[src/rtl/neuron_cfg_pkg.sv]
// Shared definitions for the neuron configuration path: packet layout, error codes,
// loader FSM states and parameter field widths used by both loader and neuron.
package neuron_cfg_pkg;

  localparam logic [7:0] HEADER_DEFAULT = 8'hA5;
  localparam int         PKT_LEN        = 7;

  localparam int W_WEIGHT = 3;
  localparam int W_LEAK   = 8;
  localparam int W_THR    = 8;
  localparam int W_CYC    = 4;

  localparam logic [2:0] IDX_HEADER = 3'd0;
  localparam logic [2:0] IDX_WEIGHT = 3'd1;
  localparam logic [2:0] IDX_LEAK1  = 3'd2;
  localparam logic [2:0] IDX_LEAK2  = 3'd3;
  localparam logic [2:0] IDX_THR    = 3'd4;
  localparam logic [2:0] IDX_CYC    = 3'd5;
  localparam logic [2:0] IDX_CKSUM  = 3'd6;

  typedef enum logic [1:0] {
    ERR_NONE    = 2'b00,
    ERR_CKSUM   = 2'b01,
    ERR_RANGE   = 2'b10,
    ERR_TIMEOUT = 2'b11
  } err_e;

  typedef enum logic [1:0] {
    IDLE  = 2'd0,
    RECV  = 2'd1,
    CHECK = 2'd2
  } state_e;

endpackage

[src/rtl/neuron_param_loader.sv]
// Framed byte-stream loader for the ALIF dual-leak neuron parameters; a packet is
// checked for checksum and threshold range, then all fields commit on one edge.
//
// state | meaning
// IDLE  | hunting for HEADER, other bytes dropped
// RECV  | collecting B1..B6 into shadow, timeout armed
// CHECK | one cycle verdict: commit or flag error, rx_ready low
module neuron_param_loader
  import neuron_cfg_pkg::*;
#(
  parameter logic [7:0] HEADER      = HEADER_DEFAULT,
  parameter int         TIMEOUT_CYC = 255,
  parameter int         CNT_W       = 8
) (
  input  logic                clk,
  input  logic                reset,
  input  logic                rx_valid,
  input  logic [7:0]          rx_data,
  output logic                rx_ready,
  input  logic                err_clear,
  output logic [W_WEIGHT-1:0] weight_a,
  output logic [W_LEAK-1:0]   leak_rate_1,
  output logic [W_LEAK-1:0]   leak_rate_2,
  output logic [W_THR-1:0]    threshold_min,
  output logic [W_CYC-1:0]    leak_cycles_1,
  output logic [W_CYC-1:0]    leak_cycles_2,
  output logic                params_ready,
  output logic                load_busy,
  output logic                load_err,
  output logic [1:0]          err_code
);

  localparam bit               TO_EN   = (TIMEOUT_CYC != 0);
  localparam logic [CNT_W-1:0] TO_LAST = CNT_W'(TIMEOUT_CYC - 1);

  state_e              state;
  logic [2:0]          idx;
  logic [CNT_W-1:0]    cnt;
  logic [7:0]          xor_acc;
  logic [7:0]          cksum;
  logic [W_WEIGHT-1:0] sh_weight;
  logic [W_LEAK-1:0]   sh_leak1;
  logic [W_LEAK-1:0]   sh_leak2;
  logic [W_THR-1:0]    sh_thr;
  logic [W_CYC-1:0]    sh_cyc1;
  logic [W_CYC-1:0]    sh_cyc2;

  assign rx_ready  = (state != CHECK);
  assign load_busy = (state != IDLE);

  always_ff @(posedge clk) begin
    if (reset) begin
      state         <= IDLE;
      idx           <= IDX_HEADER;
      cnt           <= '0;
      xor_acc       <= '0;
      cksum         <= '0;
      sh_weight     <= '0;
      sh_leak1      <= '0;
      sh_leak2      <= '0;
      sh_thr        <= '0;
      sh_cyc1       <= '0;
      sh_cyc2       <= '0;
      weight_a      <= '0;
      leak_rate_1   <= '0;
      leak_rate_2   <= '0;
      threshold_min <= '0;
      leak_cycles_1 <= '0;
      leak_cycles_2 <= '0;
      params_ready  <= 1'b0;
      load_err      <= 1'b0;
      err_code      <= ERR_NONE;
    end else begin
      // Clear first so an error raised in the same cycle overrides it.
      if (err_clear) begin
        load_err <= 1'b0;
        err_code <= ERR_NONE;
      end
      case (state)
        IDLE: begin
          if (rx_valid && rx_data == HEADER) begin
            state   <= RECV;
            idx     <= IDX_WEIGHT;
            xor_acc <= '0;
            cnt     <= '0;
          end
        end
        RECV: begin
          if (rx_valid) begin
            cnt <= '0;
            if (idx == IDX_CKSUM) begin
              cksum <= rx_data;
              state <= CHECK;
            end else begin
              xor_acc <= xor_acc ^ rx_data;
              idx     <= idx + 3'd1;
              case (idx)
                IDX_WEIGHT: sh_weight <= rx_data[W_WEIGHT-1:0];
                IDX_LEAK1:  sh_leak1  <= rx_data;
                IDX_LEAK2:  sh_leak2  <= rx_data;
                IDX_THR:    sh_thr    <= rx_data;
                IDX_CYC:    {sh_cyc2, sh_cyc1} <= rx_data;
                default:    ;
              endcase
            end
          end else if (TO_EN) begin
            if (cnt == TO_LAST) begin
              state    <= IDLE;
              idx      <= IDX_HEADER;
              cnt      <= '0;
              load_err <= 1'b1;
              err_code <= ERR_TIMEOUT;
            end else begin
              cnt <= cnt + 1'b1;
            end
          end
        end
        CHECK: begin
          state <= IDLE;
          idx   <= IDX_HEADER;
          if (cksum != xor_acc) begin
            load_err <= 1'b1;
            err_code <= ERR_CKSUM;
          end else if (sh_thr == '0 || sh_thr[W_THR-1]) begin
            // threshold_max = 2*min must still fit in 8 bits
            load_err <= 1'b1;
            err_code <= ERR_RANGE;
          end else begin
            weight_a      <= sh_weight;
            leak_rate_1   <= sh_leak1;
            leak_rate_2   <= sh_leak2;
            threshold_min <= sh_thr;
            leak_cycles_1 <= sh_cyc1;
            leak_cycles_2 <= sh_cyc2;
            params_ready  <= 1'b1;
          end
        end
        default: begin
          state <= IDLE;
          idx   <= IDX_HEADER;
        end
      endcase
    end
  end

endmodule

[config.mk]
export PLATFORM = ihp-sg13g2
export DESIGN_NAME = neuron_param_loader
export DESIGN_NICKNAME = d
export VERILOG_FILES = /design/src/rtl/neuron_cfg_pkg.sv /design/src/rtl/neuron_param_loader.sv
export SDC_FILE = /design/constraint.sdc
export NUM_CORES = 1
export LEC_CHECK = 0
export BUFFER_PORTS_ARGS = -buffer_cell sg13g2_buf_1
export CAP_MARGIN = 20
export CELL_PAD_IN_SITES_DETAIL_PLACEMENT = 2
export CELL_PAD_IN_SITES_GLOBAL_PLACEMENT = 2
export CORE_AREA = 35 35 220 223
export CTS_CLUSTER_DIAMETER = 200
export DETAILED_ROUTE_END_ITERATION = 8
export DIE_AREA = 0 0 255 258
export PLACE_DENSITY_LB_ADDON = 0.1
export SYNTH_ARGS = -nofsm -noshare
export SYNTH_HDL_FRONTEND = slang
export SYNTH_SLANG_ARGS = --single-unit
[constraint.sdc]
create_clock -name clk -period 1.5 [get_ports clk]
set_clock_uncertainty 0.15 [all_clocks]
set_input_delay 0.075 -clock clk [delete_from_list [all_inputs] [get_ports clk]]
set_output_delay 0.075 -clock clk [all_outputs]
set_load 0.05 [all_outputs]
[ihp-sg13g2_excerpts/config.mk]
# Some lines of ihp-sg13g2/config.mk
# A value set with ?= is a default, which the design's own settings replace.
export DONT_USE_CELLS += \
sg13g2_lgcp_1 \
sg13g2_sighold \
sg13g2_slgcp_1 \
sg13g2_dfrbp_2
export IO_PLACER_V ?= Metal2
export IO_PLACER_H ?= Metal3
export CORE_MARGIN ?= 17.5
export PLACE_DENSITY ?= 0.65
export MIN_ROUTING_LAYER    ?= Metal2
export MAX_ROUTING_LAYER    ?= Metal5
[ihp-sg13g2_excerpts/tech.lef]
# Some lines of ihp-sg13g2/lef/sg13g2_tech.lef
LAYER Metal2
  TYPE ROUTING ;
  DIRECTION VERTICAL ;
  PITCH 0.48 ;
  WIDTH 0.20 ;
END Metal2
LAYER Metal3
  TYPE ROUTING ;
  DIRECTION HORIZONTAL ;
  PITCH 0.42 ;
  WIDTH 0.20 ;
END Metal3
LAYER Metal4
  TYPE ROUTING ;
  DIRECTION VERTICAL ;
  PITCH 0.48 ;
  WIDTH 0.20 ;
END Metal4
LAYER Metal5
  TYPE ROUTING ;
  DIRECTION HORIZONTAL ;
  PITCH 0.42 ;
  WIDTH 0.20 ;
END Metal5
# Some lines of ihp-sg13g2/lef/sg13g2_stdcell.lef
SITE CoreSite
  CLASS CORE ;
  SIZE 0.48 BY 3.78 ;
END CoreSite
[ihp-sg13g2_excerpts/setRC.tcl]
# Some lines of ihp-sg13g2/setRC.tcl
# kohm/um and pF/um, for estimates until the routed wires are extracted.
set_layer_rc -layer Metal2 -resistance 2.53519E-03 -capacitance 1.69121E-04
set_layer_rc -layer Metal3 -resistance 1.54329E-03 -capacitance 1.82832E-04
set_layer_rc -layer Metal4 -resistance 6.31424E-04 -capacitance 1.66454E-04
set_layer_rc -layer Metal5 -resistance 6.84051E-04 -capacitance 8.57431E-05
set_wire_rc -signal -resistance 2.07259E-03 -capacitance 1.73072E-04
set_wire_rc -clock -resistance 2.48603E-03 -capacitance 1.44812E-04
[ihp-sg13g2_excerpts/cells.lib]
/* Excerpt of the cell library that the flow read, with its values unchanged. It holds, for a
   selection of cell families, the type with the most total area after synthesis of run 1. It also
   covers part of the worst setup path after synthesis of run 1. Some of that path's arcs have their
   delay table, in full. The other tables are samples, cut to their first index points. Everything
   else is left out. */
/* ihp-sg13g2/lib/sg13g2_stdcell_typ_1p20V_25C.lib */
library (sg13g2_stdcell_typ_1p20V_25C) {
  delay_model : table_lookup;
  capacitive_load_unit (1,pf);
  leakage_power_unit : "1pW";
  time_unit : "1ns";
  voltage_unit : "1V";
  nom_temperature : 25;
  nom_voltage : 1.2;
  operating_conditions (sg13g2_stdcell_typ_1p20V_25C) {
    process : 1;
    temperature : 25;
    voltage : 1.2;
  }
  lu_table_template (TIMING_DELAY_7x7ds1) {
    variable_1 : input_net_transition;
    variable_2 : total_output_net_capacitance;
  }
  power_lut_template (passive_POWER_7x1ds1) {
    variable_1 : input_transition_time;
  }
  cell (sg13g2_a21oi_1) {
    area : 9.072;
    cell_leakage_power : 114.477;
    pin (Y) {
      direction : "output";
      function : "!((A1*A2)+B1)";
    }
    pin (A1) {
      direction : "input";
      capacitance : 0.00301392;
    }
    pin (A2) {
      direction : "input";
      capacitance : 0.00304949;
    }
    pin (B1) {
      direction : "input";
      capacitance : 0.00287829;
    }
  }
  cell (sg13g2_and4_1) {
    area : 14.5152;
    pin (X) {
      direction : "output";
      function : "(A*B*C*D)";
      timing () {
        related_pin : "A";
        timing_sense : positive_unate;
        timing_type : combinational;
        cell_rise (TIMING_DELAY_7x7ds1) {
          index_1 ("0.0186, 0.0966, 0.174, 0.3294, 0.6408, 1.263, 2.5074");
          index_2 ("0.001, 0.0234, 0.039, 0.0648, 0.108, 0.18, 0.3");
          values ( \
            "0.113783, 0.19665, 0.242218, 0.314731, 0.434768, 0.634549, 0.966897", \
            "0.14386, 0.227413, 0.2729, 0.345443, 0.465448, 0.665044, 0.997441", \
            "0.168425, 0.252895, 0.298685, 0.371451, 0.491633, 0.691146, 1.02355", \
            "0.205512, 0.291996, 0.338017, 0.410977, 0.531537, 0.730977, 1.06367", \
            "0.258575, 0.351427, 0.397371, 0.469836, 0.589715, 0.788515, 1.12142", \
            "0.332953, 0.439785, 0.486001, 0.559043, 0.678693, 0.87797, 1.20978", \
            "0.438103, 0.566954, 0.618976, 0.693217, 0.813993, 1.01386, 1.3455" \
          );
        }
      }
    }
    pin (A) {
      direction : "input";
      capacitance : 0.00236977;
    }
    pin (B) {
      direction : "input";
      capacitance : 0.00249579;
    }
    pin (C) {
      direction : "input";
      capacitance : 0.00249119;
    }
    pin (D) {
      direction : "input";
      capacitance : 0.00249915;
    }
  }
  cell (sg13g2_buf_8) {
    area : 23.5872;
    pin (X) {
      direction : "output";
      function : "A";
      timing () {
        related_pin : "A";
        timing_sense : positive_unate;
        timing_type : combinational;
        cell_rise (TIMING_DELAY_7x7ds1) {
          index_1 ("0.0186, 0.0966, 0.174, 0.3294, 0.6408, 1.263, 2.5074");
          index_2 ("0.001, 0.1872, 0.312, 0.5184, 0.864, 1.44, 2.4");
          values ( \
            "0.0558704, 0.128711, 0.172578, 0.244419, 0.365035, 0.565099, 0.898737", \
            "0.0936785, 0.167695, 0.211413, 0.283443, 0.403843, 0.604508, 0.938082", \
            "0.118276, 0.194256, 0.23788, 0.309986, 0.430223, 0.630608, 0.964049", \
            "0.153844, 0.234287, 0.277558, 0.348997, 0.468887, 0.668695, 1.00243", \
            "0.202884, 0.292883, 0.335451, 0.406911, 0.526009, 0.725633, 1.05896", \
            "0.269509, 0.377137, 0.419155, 0.489546, 0.608051, 0.806617, 1.13888", \
            "0.359444, 0.487487, 0.536873, 0.606497, 0.725066, 0.923544, 1.25452" \
          );
        }
      }
    }
    pin (A) {
      direction : "input";
      capacitance : 0.00856578;
    }
  }
  cell (sg13g2_dfrbpq_1) {
    area : 48.9888;
    cell_leakage_power : 510.516;
    pin (Q) {
      direction : "output";
      function : "IQ";
    }
    pin (CLK) {
      direction : "input";
      capacitance : 0.00276968;
      internal_power () {
        rise_power (passive_POWER_7x1ds1) {
          index_1 ("0.0186, 0.0966, 0.174");
          values ( \
            "0.0110468, 0.0106605, 0.0106869" \
          );
        }
      }
    }
    pin (D) {
      direction : "input";
      capacitance : 0.00141962;
    }
    pin (RESET_B) {
      direction : "input";
      capacitance : 0.00508666;
    }
    ff (IQ,IQN) {
      clear : "RESET_B'";
      clocked_on : "CLK";
      next_state : "D";
    }
  }
  cell (sg13g2_nand2_1) {
    area : 7.2576;
    cell_leakage_power : 81.2456;
    pin (Y) {
      direction : "output";
      function : "!(A*B)";
    }
    pin (A) {
      direction : "input";
      capacitance : 0.00288593;
    }
    pin (B) {
      direction : "input";
      capacitance : 0.00297812;
    }
  }
  cell (sg13g2_nand2_2) {
    area : 10.8864;
    pin (Y) {
      direction : "output";
      function : "!(A*B)";
      timing () {
        related_pin : "B";
        timing_sense : negative_unate;
        timing_type : combinational;
        cell_fall (TIMING_DELAY_7x7ds1) {
          index_1 ("0.0186, 0.0966, 0.174, 0.3294, 0.6408, 1.263, 2.5074");
          index_2 ("0.001, 0.0468, 0.078, 0.1296, 0.216, 0.36, 0.6");
          values ( \
            "0.0335398, 0.133185, 0.199677, 0.309473, 0.493418, 0.799786, 1.31017", \
            "0.0573555, 0.170153, 0.237361, 0.347459, 0.53152, 0.838136, 1.34871", \
            "0.0707263, 0.201703, 0.271956, 0.383336, 0.567648, 0.874229, 1.38559", \
            "0.0874377, 0.253501, 0.332187, 0.450887, 0.638709, 0.946017, 1.45676", \
            "0.109149, 0.33448, 0.431088, 0.567201, 0.771483, 1.08904, 1.60204", \
            "0.141235, 0.454795, 0.580609, 0.752435, 0.993675, 1.34648, 1.8855", \
            "0.190172, 0.620193, 0.797667, 1.02807, 1.33693, 1.76615, 2.37824" \
          );
        }
      }
    }
    pin (A) {
      direction : "input";
      capacitance : 0.00559162;
    }
    pin (B) {
      direction : "input";
      capacitance : 0.00571313;
    }
  }
}
# [Yosys cells after proc, flatten, opt, wreduce, memory -nomap -nowiden]
# Index checks and enable logic that the tools add are counted.
[totals] in_bits=12 output_inout_bits=41 reg_bits=103 wordCells=90
[classes] eq_ne=18 muxes=29 add_sub_neg=2 n_reduce_logical=17 n_bitwise=4
[op_table] operator="2-to-1 mux 8 bit" count=5
[op_table] operator="one-hot mux 8 bit (2 select lines)" count=2
[op_table] operator="AND reduction 4 bit" count=6
[op_table] operator="2-to-1 mux 2 bit" count=9
[op_table] operator="== test 8 bit (second input constant)" count=2
[op_table] operator="2-to-1 mux 3 bit" count=4
[op_table] operator="AND reduction 3 bit" count=4
[op_table] operator="== test 3 bit (second input constant)" count=3
[op_table] operator="inequality test 3 bit (second input constant)" count=3
[op_table] operator="adder 8 x 1 -> 8 bit (second input constant)" count=1
[op_table] operator="zero test 8 bit" count=1
[op_table] operator="inequality test 2 bit (second input constant)" count=4
[op_table] operator="inequality test 8 bit" count=1
[op_table] operator="one-hot mux 2 bit (2 select lines)" count=2
[op_table] operator="bitwise XOR 8 bit" count=1
[op_table] operator="== test 3 x 2 -> 1 bit (second input constant)" count=2
[op_table] operator="one-hot mux 3 bit (2 select lines)" count=1
[op_table] operator="2-to-1 mux 1 bit" count=5
[op_table] operator="nonzero test 2 bit" count=2
[op_table] operator="adder 3 x 1 -> 3 bit (second input constant)" count=1
[op_table] operator="== test 3 x 1 -> 1 bit (second input constant)" count=1
[op_table] operator="inverter 1 bit" count=3
[op_table] operator="== test 2 x 1 -> 1 bit (second input constant)" count=1
[op_table] operator="== test 2 bit (second input constant)" count=1
[op_table] operator="other kinds (5)" count=5

# [Longest topological paths before layout]
# Gate-level depths: netlist of run 1.
[depth] word_depth=5 depth_mapped=8 depth_no_buf=5

# [Worst setup path before layout of run 1]
# Ideal clock, no wire load.
[synth_path] kind="flip-flop to flip-flop" start="register state[1]" end="register leak_rate_1[0]" slack_ns=0.143 required_ns=1.222 stages_incl_launch_ff=9 arrival_ns=1.078 setup_time_ns=0.128 cell_sequence="dfrbpq_1 > buf_8 > nand2b_1 > inv_1 > and4_1 > buf_8 > buf_16 > nand2_2 > a21oi_2"
[synth_between] elab_chain_cells=2
[synth_lines] element="from (decl)" line="neuron_param_loader.sv:36" rtl="state_e state;"
[synth_lines] element="from (signal assigned)" line="neuron_param_loader.sv:53" rtl="state <= IDLE;"
[synth_lines] element="from (signal assigned)" line="neuron_param_loader.sv:82" rtl="state <= RECV;"
[synth_lines] element="from (signal assigned)" line="neuron_param_loader.sv:93" rtl="state <= CHECK;"
[synth_lines] element="== test 2 bit" line="neuron_param_loader.sv:79" rtl="case (state)"
[synth_lines] element="AND reduction 3 bit (no source line)"
[synth_lines] element="to (signal assigned)" line="neuron_param_loader.sv:130" rtl="leak_rate_1 <= sh_leak1;"
[synth_lines] element="to (decl)" line="neuron_param_loader.sv:22" rtl="output logic [W_LEAK-1:0] leak_rate_1,"
# Every way passes these cells.
# A chain may end at the register's enable or synchronous reset.

# [Final worst setup path of run 1]
[layout_path] start="register cksum[7]" end="register threshold_min[0]"
[layout_between] elab_chain_cells=3
[layout_lines] element="from (decl)" line="neuron_param_loader.sv:40" rtl="logic [7:0] cksum;"
[layout_lines] element="from (signal assigned)" line="neuron_param_loader.sv:92" rtl="cksum <= rx_data;"
[layout_lines] element="inequality test 8 bit" line="neuron_param_loader.sv:121" rtl="if (cksum != xor_acc) begin"
[layout_lines] element="inverter 1 bit (no source line)"
[layout_lines] element="AND reduction 3 bit (no source line)"
[layout_lines] element="to (signal assigned)" line="neuron_param_loader.sv:132" rtl="threshold_min <= sh_thr;"
[layout_lines] element="to (decl)" line="neuron_param_loader.sv:24" rtl="output logic [W_THR-1:0] threshold_min,"
# Every way passes these cells.

# [The excerpt's cells in the synthesized netlist of run 1]
[synth_cell_usage] cell="dfrbpq_1" count=103 total_area_um2=5045.8
[synth_cell_usage] cell="nand2_1" count=99 total_area_um2=718.5
[synth_cell_usage] cell="a21oi_1" count=71 total_area_um2=644.1
[synth_cell_usage] cell="nand2_2" count=31 total_area_um2=337.5
[synth_cell_usage] cell="buf_8" count=7 total_area_um2=165.1
[synth_cell_usage] cell="and4_1" count=4 total_area_um2=58.1
[synth_cell_usage] cell="types not in the excerpt (26)" count=234 total_area_um2=2418.5
[synth_cell_usage] cell="total" count=549 total_area_um2=9387.6

# [Slew, load and delay along the worst setup path after synthesis of run 1]
# Ideal clock, no wire load.
[synth_path_start] kind="flip-flop to flip-flop" launch_clk_at_ns=0.0000
[synth_path_arcs] cell="dfrbpq_1" pins="CLK to Q" edge_in_out="rise to rise" in_slew_ns=0.0000 fanout=1 load_pF=0.0087 cell_delay_ns=0.1698
[synth_path_arcs] cell="buf_8" pins="A to X" edge_in_out="rise to rise" in_slew_ns=0.0467 fanout=8 load_pF=0.0271 cell_delay_ns=0.0798
[synth_path_arcs] cell="nand2b_1" pins="B to Y" edge_in_out="rise to fall" in_slew_ns=0.0282 fanout=4 load_pF=0.0587 cell_delay_ns=0.2816
[synth_path_arcs] cell="inv_1" pins="A to Y" edge_in_out="fall to rise" in_slew_ns=0.3365 fanout=2 load_pF=0.0053 cell_delay_ns=0.0909
[synth_path_arcs] cell="and4_1" pins="A to X" edge_in_out="rise to rise" in_slew_ns=0.0801 fanout=1 load_pF=0.0087 cell_delay_ns=0.1662
[synth_path_arcs] cell="buf_8" pins="A to X" edge_in_out="rise to rise" in_slew_ns=0.0634 fanout=7 load_pF=0.0644 cell_delay_ns=0.1026
[synth_path_arcs] cell="buf_16" pins="A to X" edge_in_out="rise to rise" in_slew_ns=0.0466 fanout=10 load_pF=0.0595 cell_delay_ns=0.0812
[synth_path_arcs] cell="nand2_2" pins="B to Y" edge_in_out="rise to fall" in_slew_ns=0.0299 fanout=1 load_pF=0.0060 cell_delay_ns=0.0480
[synth_path_arcs] cell="a21oi_2" pins="A2 to Y" edge_in_out="fall to rise" in_slew_ns=0.0357 fanout=1 load_pF=0.0014 cell_delay_ns=0.0583
[synth_capture] arrival_ns=1.0782 required_ns=1.2217 slack_ns=0.1435

==> results of run 1 <==
-- state kept, by name (all words and copies together) (netlist names) --
signal	cells
sh_thr	8
idx	3
load_err	1
sh_cyc2	4
leak_rate_2	8
state	2
sh_cyc1	4
leak_cycles_1	4
leak_cycles_2	4
sh_weight	3
sh_leak1	8
threshold_min	8
cnt	8
sh_leak2	8
weight_a	3
leak_rate_1	8
xor_acc	8
err_code	2
params_ready	1
cksum	8
-- worst paths after layout --
kind / startpoint / end / slack, ps
max: cksum[7]$_SDFFE_PP0P_ / threshold_min[0]$_SDFFE_PP0P_ / 90
min: rx_data[2] / xor_acc[2]$_SDFFE_PP0P_ / 20
max reg2reg: cksum[7]$_SDFFE_PP0P_ / threshold_min[0]$_SDFFE_PP0P_ / 90
min reg2reg: threshold_min[7]$_SDFFE_PP0P_ / threshold_min[7]$_SDFFE_PP0P_ / 120
-- final cells by class --
type | count | area [um^2] | area share
sequential | 103 | 5050 | 0.443
multi-input combinational | 378 | 3620 | 0.318
timing repair buffer | 121 | 1070 | 0.0935
clock buffer | 17 | 749 | 0.0658
tie | 103 | 748 | 0.0656
inverter | 22 | 120 | 0.0105
clock inverter | 9 | 49.0 | 0.00430
-- report_power, final --
part | internal, mW | switching, mW | total (mW)
Combinational | 0.0228 | 0.101 | 0.124
Clock | 1.62 | 0.848 | 2.47
Sequential | 3.72 | 0.000172 | 3.72
Total | 5.36 | 0.949 | 6.31
-- worst min-delay path, stage by stage --
cell	delay [ps]
buf_1	60
buf_1	190
nand3_1	80
o21ai_1	40
-- metrics by stage --
stage	hold WS [ps]	setup TNS [ps]	utilization
after global placement	124	-155	0.313
after floorplan	80.8	0	-
final	22.1	0	0.340
after detailed placement	120	-87.5	0.313
after global routing	29.8	-5.06	0.340
after CTS	13.4	0	0.338
-- timing repair --
item / 4_1_cts / 5_1_grt
setup buffers: 0 / 5
hold buffers: 2 / 0
pin swaps: 0 / 2
resized for setup: 1 / 6
setup endpoints to repair: 14 / 29
hold endpoints to repair: 4 / 0
-- per-layer routing --
| layer | vias up | GRT usage | part of all wire |
|---|---|---|---|
| Metal1 | 2199 | - | - |
| Metal2 | 1834 | 0.108 | 0.56 |
| Metal3 | 12 | 0.0698 | 0.44 |
| Metal4 | 0 | 0 | 0.0014 |
| Metal5 | - | 0 | 0 |
-- cells in the final DEF (no fill, tap or decap), drive strengths merged, types with 3 or more instances in the layout --
| cell | instances |
|---|---|
| nand2 | 130 |
| nand2b | 31 |
| xor2 | 8 |
| and2 | 5 |
| nand3 | 13 |
| nor2 | 21 |
| o21ai | 25 |
| a221oi | 4 |
| nand4 | 3 |
| tiehi | 103 |
| nor3 | 12 |
| dfrbpq | 103 |
| inv | 31 |
| buf | 136 |
| nor2b | 7 |
| nor4 | 5 |
| and4 | 4 |
| a21oi | 101 |
-- kinds of logic after synthesis --
kind of cell / count (synthesis) / synth area share
and+or+nand+nor: 236 / 0.220
AOI/OAI and AO/OA: 134 / 0.150
DFF: 103 / 0.537
buffers and inverters: 67 / 0.0787
xor gates and xnor gates: 8 / 0.0124
other: 1 / 0.000773
==> qor.yml, run 1 <==
status: "finished with violations"
violations: "max-fanout violations"
critPathTopFamily: "simple AND/OR/NAND/NOR gates"
die_area_um2: 65800
clk_path_buf_depth: 2
die_h_um: 258
design_area_um2: 11400
syn_area_per_cell_um2: 17.1
antenna_found_initial: 0
r2r_cells: 8
drv_cap: 0
period_minus_slack_ps: 1410
place.gp.congestion: 0.467
clock_latency_ps: 300
synthFlopType: "dfrbpq_1"
antenna_cells: 0
nets: 758
hold_depth: 4
fmax_mhz: 709
ctsHtreeMaxLevel: 4
critPathCaptureType: "flip-flop"
yosysMostFrequentCell: "dfrbpq_1"
dp.cells: 720
min_path_type: "input pin to flip-flop"
area_growth_pct: 21.4
power_mw: 6.31
yosysWarnings: 1
dpl_cell_area_um2: 10500
arrival_ps: 1440
wire_per_inst_um: 27.4
cts_buffers: 17
cp_slowest_cell: "and4_2"
routed_wl_mm: 20.7
tap_cells: 0
yosys.area.top_type: "dfrbpq_1"
worst_ep_required_time_ps: 1530
dr_wl_metal4_um: 28
final_cells: 753
crit_type: "flip-flop to flip-flop"
setup_ws_ps: 90.2
max_slew_margin: 0.882
cp_max_fo: 4
wl_metal2_mm: 11.6
ant_nets: 0
start_kind: "flip-flop"
dp.final_hpwl_mm: 16.1
syn_area_um2: 9390
cellLeakagePower_nw: 1410
core_area_um2: 33500
cp.depth: 8
die_w_um: 255
synth_top_cell_area_share: 0.537
start_util: 0.280
hold_violations: 0
power_density_nw_per_um2: 553
fill_cells: 2324
drv_slew: 0
io_buffers: 52
row_count: 48
pin_count: 53
grt.total_usage: 0.0436
finalCritPeriodShare: 0.940
path_clk_slew_ps: 30
grt_pass1_vias: 4564
grt_overflow: 0
drcViolationCount: 0
ys_seq_area_frac: 0.537
vias: 4045
synthTopCellsByCount: "103 x dfrbpq_1, 99 x nand2_1, 71 x a21oi_1"
wl_metal3_mm: 9.03
ir_drop_v: 0.00908
tightest_slew_ps: 297
final_layout_size_suffix_gt1_frac: 0.141
drtIter0Drc: 139
finalSetupViolCount: 0
clockRootBuffer: "buf_8"
crit_path_cell_trace: "xor2_1 > nor4_2 > buf_2 > and4_2 > buf_8 > buf_1 > nand2_2 > a21oi_2"
cts_tree: "built"
syn_inst: 549
path_buf_inv: 3
slowest_delay_ps: 220
ys_ff_latch: 103
drt_pass1_iterations: 4
viasPerCell: 5.37
grt_max_degree: 17
pre_cts_ws_ps: -14.9
ys_top_cells_by_area: "dfrbpq_1 54%, nand2_1 7.7%, a21oi_1 6.9%"
grt_pass1_wl_mm: 32.3
yosys.cell_types.count: 32
drv_fanout: 1
clock-sinks: 103
Note: power is estimated with default switching activity, not from simulation.
==> run 2, diff against run 1 <==
ABC_CLOCK_PERIOD_IN_PS = 1500   (was default)
CORE_AREA = 18 18 203 206   (was 35 35 220 223)
DIE_AREA = 0 0 221 224   (was 0 0 255 258)
==> run 2 against run 1 <==
Against the previous run:
- the flow still finishes with violations (max-fanout violations)
- power increased by 0.12%
- flip-flop and latch count is the same
- via count shrank 0.54%
- clock-buffer cell count stayed put
- non-clock buffer count up 2
- register-to-register slack better by 50 ps
- final area unchanged
- sequential power hardly changed
- die area fell by 25%
==> qor.yml, run 2 (synthesized netlist as in run 1, its figures left out) <==
status: "finished with violations"
violations: "max-fanout violations"
drtIter0Drc: 151
power_density_nw_per_um2: 554
final_cell_mix: "105 x buf_1, 103 x dfrbpq_1, 103 x tiehi"
grt_pass1_wl_mm: 31.8
viasPerCell: 5.33
hold_violations: 0
pin_count: 53
min_path_type: "input pin to flip-flop"
ant_nets: 0
grt_setup_unrepaired: "false"
tap_cells: 0
arrival_ps: 1390
hold_depth: 4
clock_latency_ps: 300
r2r_cells: 8
dp.final_hpwl_mm: 15.5
clockRootBuffer: "buf_8"
grt_overflow: 0
drv_slew: 0
wire_per_inst_um: 26.6
final_common_cell: "buf_1"
grtUsagemetal4: 0
drv_fanout: 1
metal3_usage: 0.0911
cellLeakagePower_nw: 1440
metal2_usage: 0.141
antenna_cells: 0
dpl_cell_area_um2: 10500
grt_pass1_vias: 4640
ctsHtreeMaxLevel: 4
final_layout_size_suffix_gt1_frac: 0.142
core_area_um2: 34100
cts_tree: "built"
reg2reg_from: "cksum[7]$_SDFFE_PP0P_"
start_kind: "flip-flop"
clk_path_buf_depth: 2
swShare: 0.151
die_h_um: 224
final_cells: 755
nets: 760
dp.cells: 727
critPathCaptureType: "flip-flop"
fmax_mhz: 734
area_growth_pct: 21.4
hold_end: "cksum[6]$_SDFFE_PP0P_"
worst_ep_required_time_ps: 1530
start_util: 0.275
drt_pass1_iterations: 4
p_switching_mw: 0.955
io_buffers: 52
r2r_slack_ps: 140
cp_max_fo: 8
grt_max_degree: 17
routed_wl_mm: 20.1
clock-sinks: 103
path_clk_slew_ps: 30
fin_worst_hold_slack_ps: 29.7
tightest_slew_ps: 284
finalCritPeriodShare: 0.908
combPwrFrac: 0.020
max_slew_margin: 0.887
design_area_um2: 11400
ir_drop_v: 0.00934
period_minus_slack_ps: 1360
p_clk_frac: 0.391
seqPwrFrac: 0.589
antenna_found_initial: 0
busiest_layer: "Metal2"
hp-start: "rx_data[6]"
cts_buffers: 17
die_area_um2: 49500
drcViolationCount: 0
grt.total_usage: 0.0568
finalSetupViolCount: 0
r2r-end: "leak_cycles_2[0]$_SDFFE_PP0P_"
row_count: 49
crit_type: "flip-flop to flip-flop"
die_w_um: 221
drv_cap: 0
p_int_mw: 5.36
fill_cells: 2403
place.gp.congestion: 0.456
vias: 4023
fin_setup_tns_ps: 0
## run 2: power groups by stage
| stage | sequential (mW) | clock, mW | combinational (mW) |
|---|---|---|---|
| CTS | 3.71 | 2.55 | 0.126 |
| finish | 3.72 | 2.47 | 0.126 |
| global placement | 3.75 | 0 | 0.121 |
| floorplan | 3.75 | 0 | 0.0759 |
| detailed placement | 3.75 | 0 | 0.122 |
| global route | 3.71 | 2.67 | 0.147 |
## run 2: layout make-up
cell class              instances  area, um^2  share of cell area
repair buffers                123        1050              0.0923
clock buffers                  17         749              0.0658
flip-flops and latches        103        5050               0.443
multi-input cells             378        3630               0.319
clock inverters                 9        49.0             0.00430
tie cells                     103         748              0.0656
inverters                      22         120              0.0105
## run 2: worst max path at each step
stage                            startpoint                            end  slack, ps  cells after the start
finish                cksum[7]$_SDFFE_PP0P_  leak_cycles_2[0]$_SDFFE_PP0P_        140                      8
global route          state[0]$_SDFFE_PP0P_            cnt[5]$_SDFFE_PP0P_          7                      6
CTS                   state[0]$_SDFFE_PP0P_            cnt[3]$_SDFFE_PP0P_         70                      6
detailed placement  xor_acc[0]$_SDFFE_PP0P_  leak_cycles_2[0]$_SDFFE_PP0P_         70                      7
global placement    xor_acc[5]$_SDFFE_PP0P_  leak_cycles_2[0]$_SDFFE_PP0P_         80                      8
floorplan             state[1]$_SDFFE_PP0P_    leak_rate_1[0]$_SDFFE_PP0P_        140                      8
## run 2: worst max-delay path, stage by stage (launching register included)
cell      delay (ps)
dfrbpq_1         180
xor2_1           110
nor4_2           150
buf_2            120
and4_1           170
buf_8            110
buf_8            100
nand2_1           60
a21oi_1           80
## run 2: through the flow
stage	power (mW)	util	setup slack, ps
6_report	6.31	0.334	138
5_1_grt	6.52	0.334	6.80
4_1_cts	6.39	0.333	68.4
3_5_place_dp	3.87	0.308	73.2
3_3_place_gp	3.87	0.308	84.3
2_1_floorplan	3.83	-	143
## run 2: repair_timing
action                                 in CTS  in global routing
endpoints found under the hold margin       4                  0
setup endpoints to repair                   0                 43
setup buffers                               0                  0
hold buffers                                2                  0
gates resized for setup                     0                  7
## run 2: layer usage
layer	share of wire	routed length [um]
Metal2	0.57	11400
Metal3	0.43	8680
Metal4	0.0027	55
Metal5	0	0
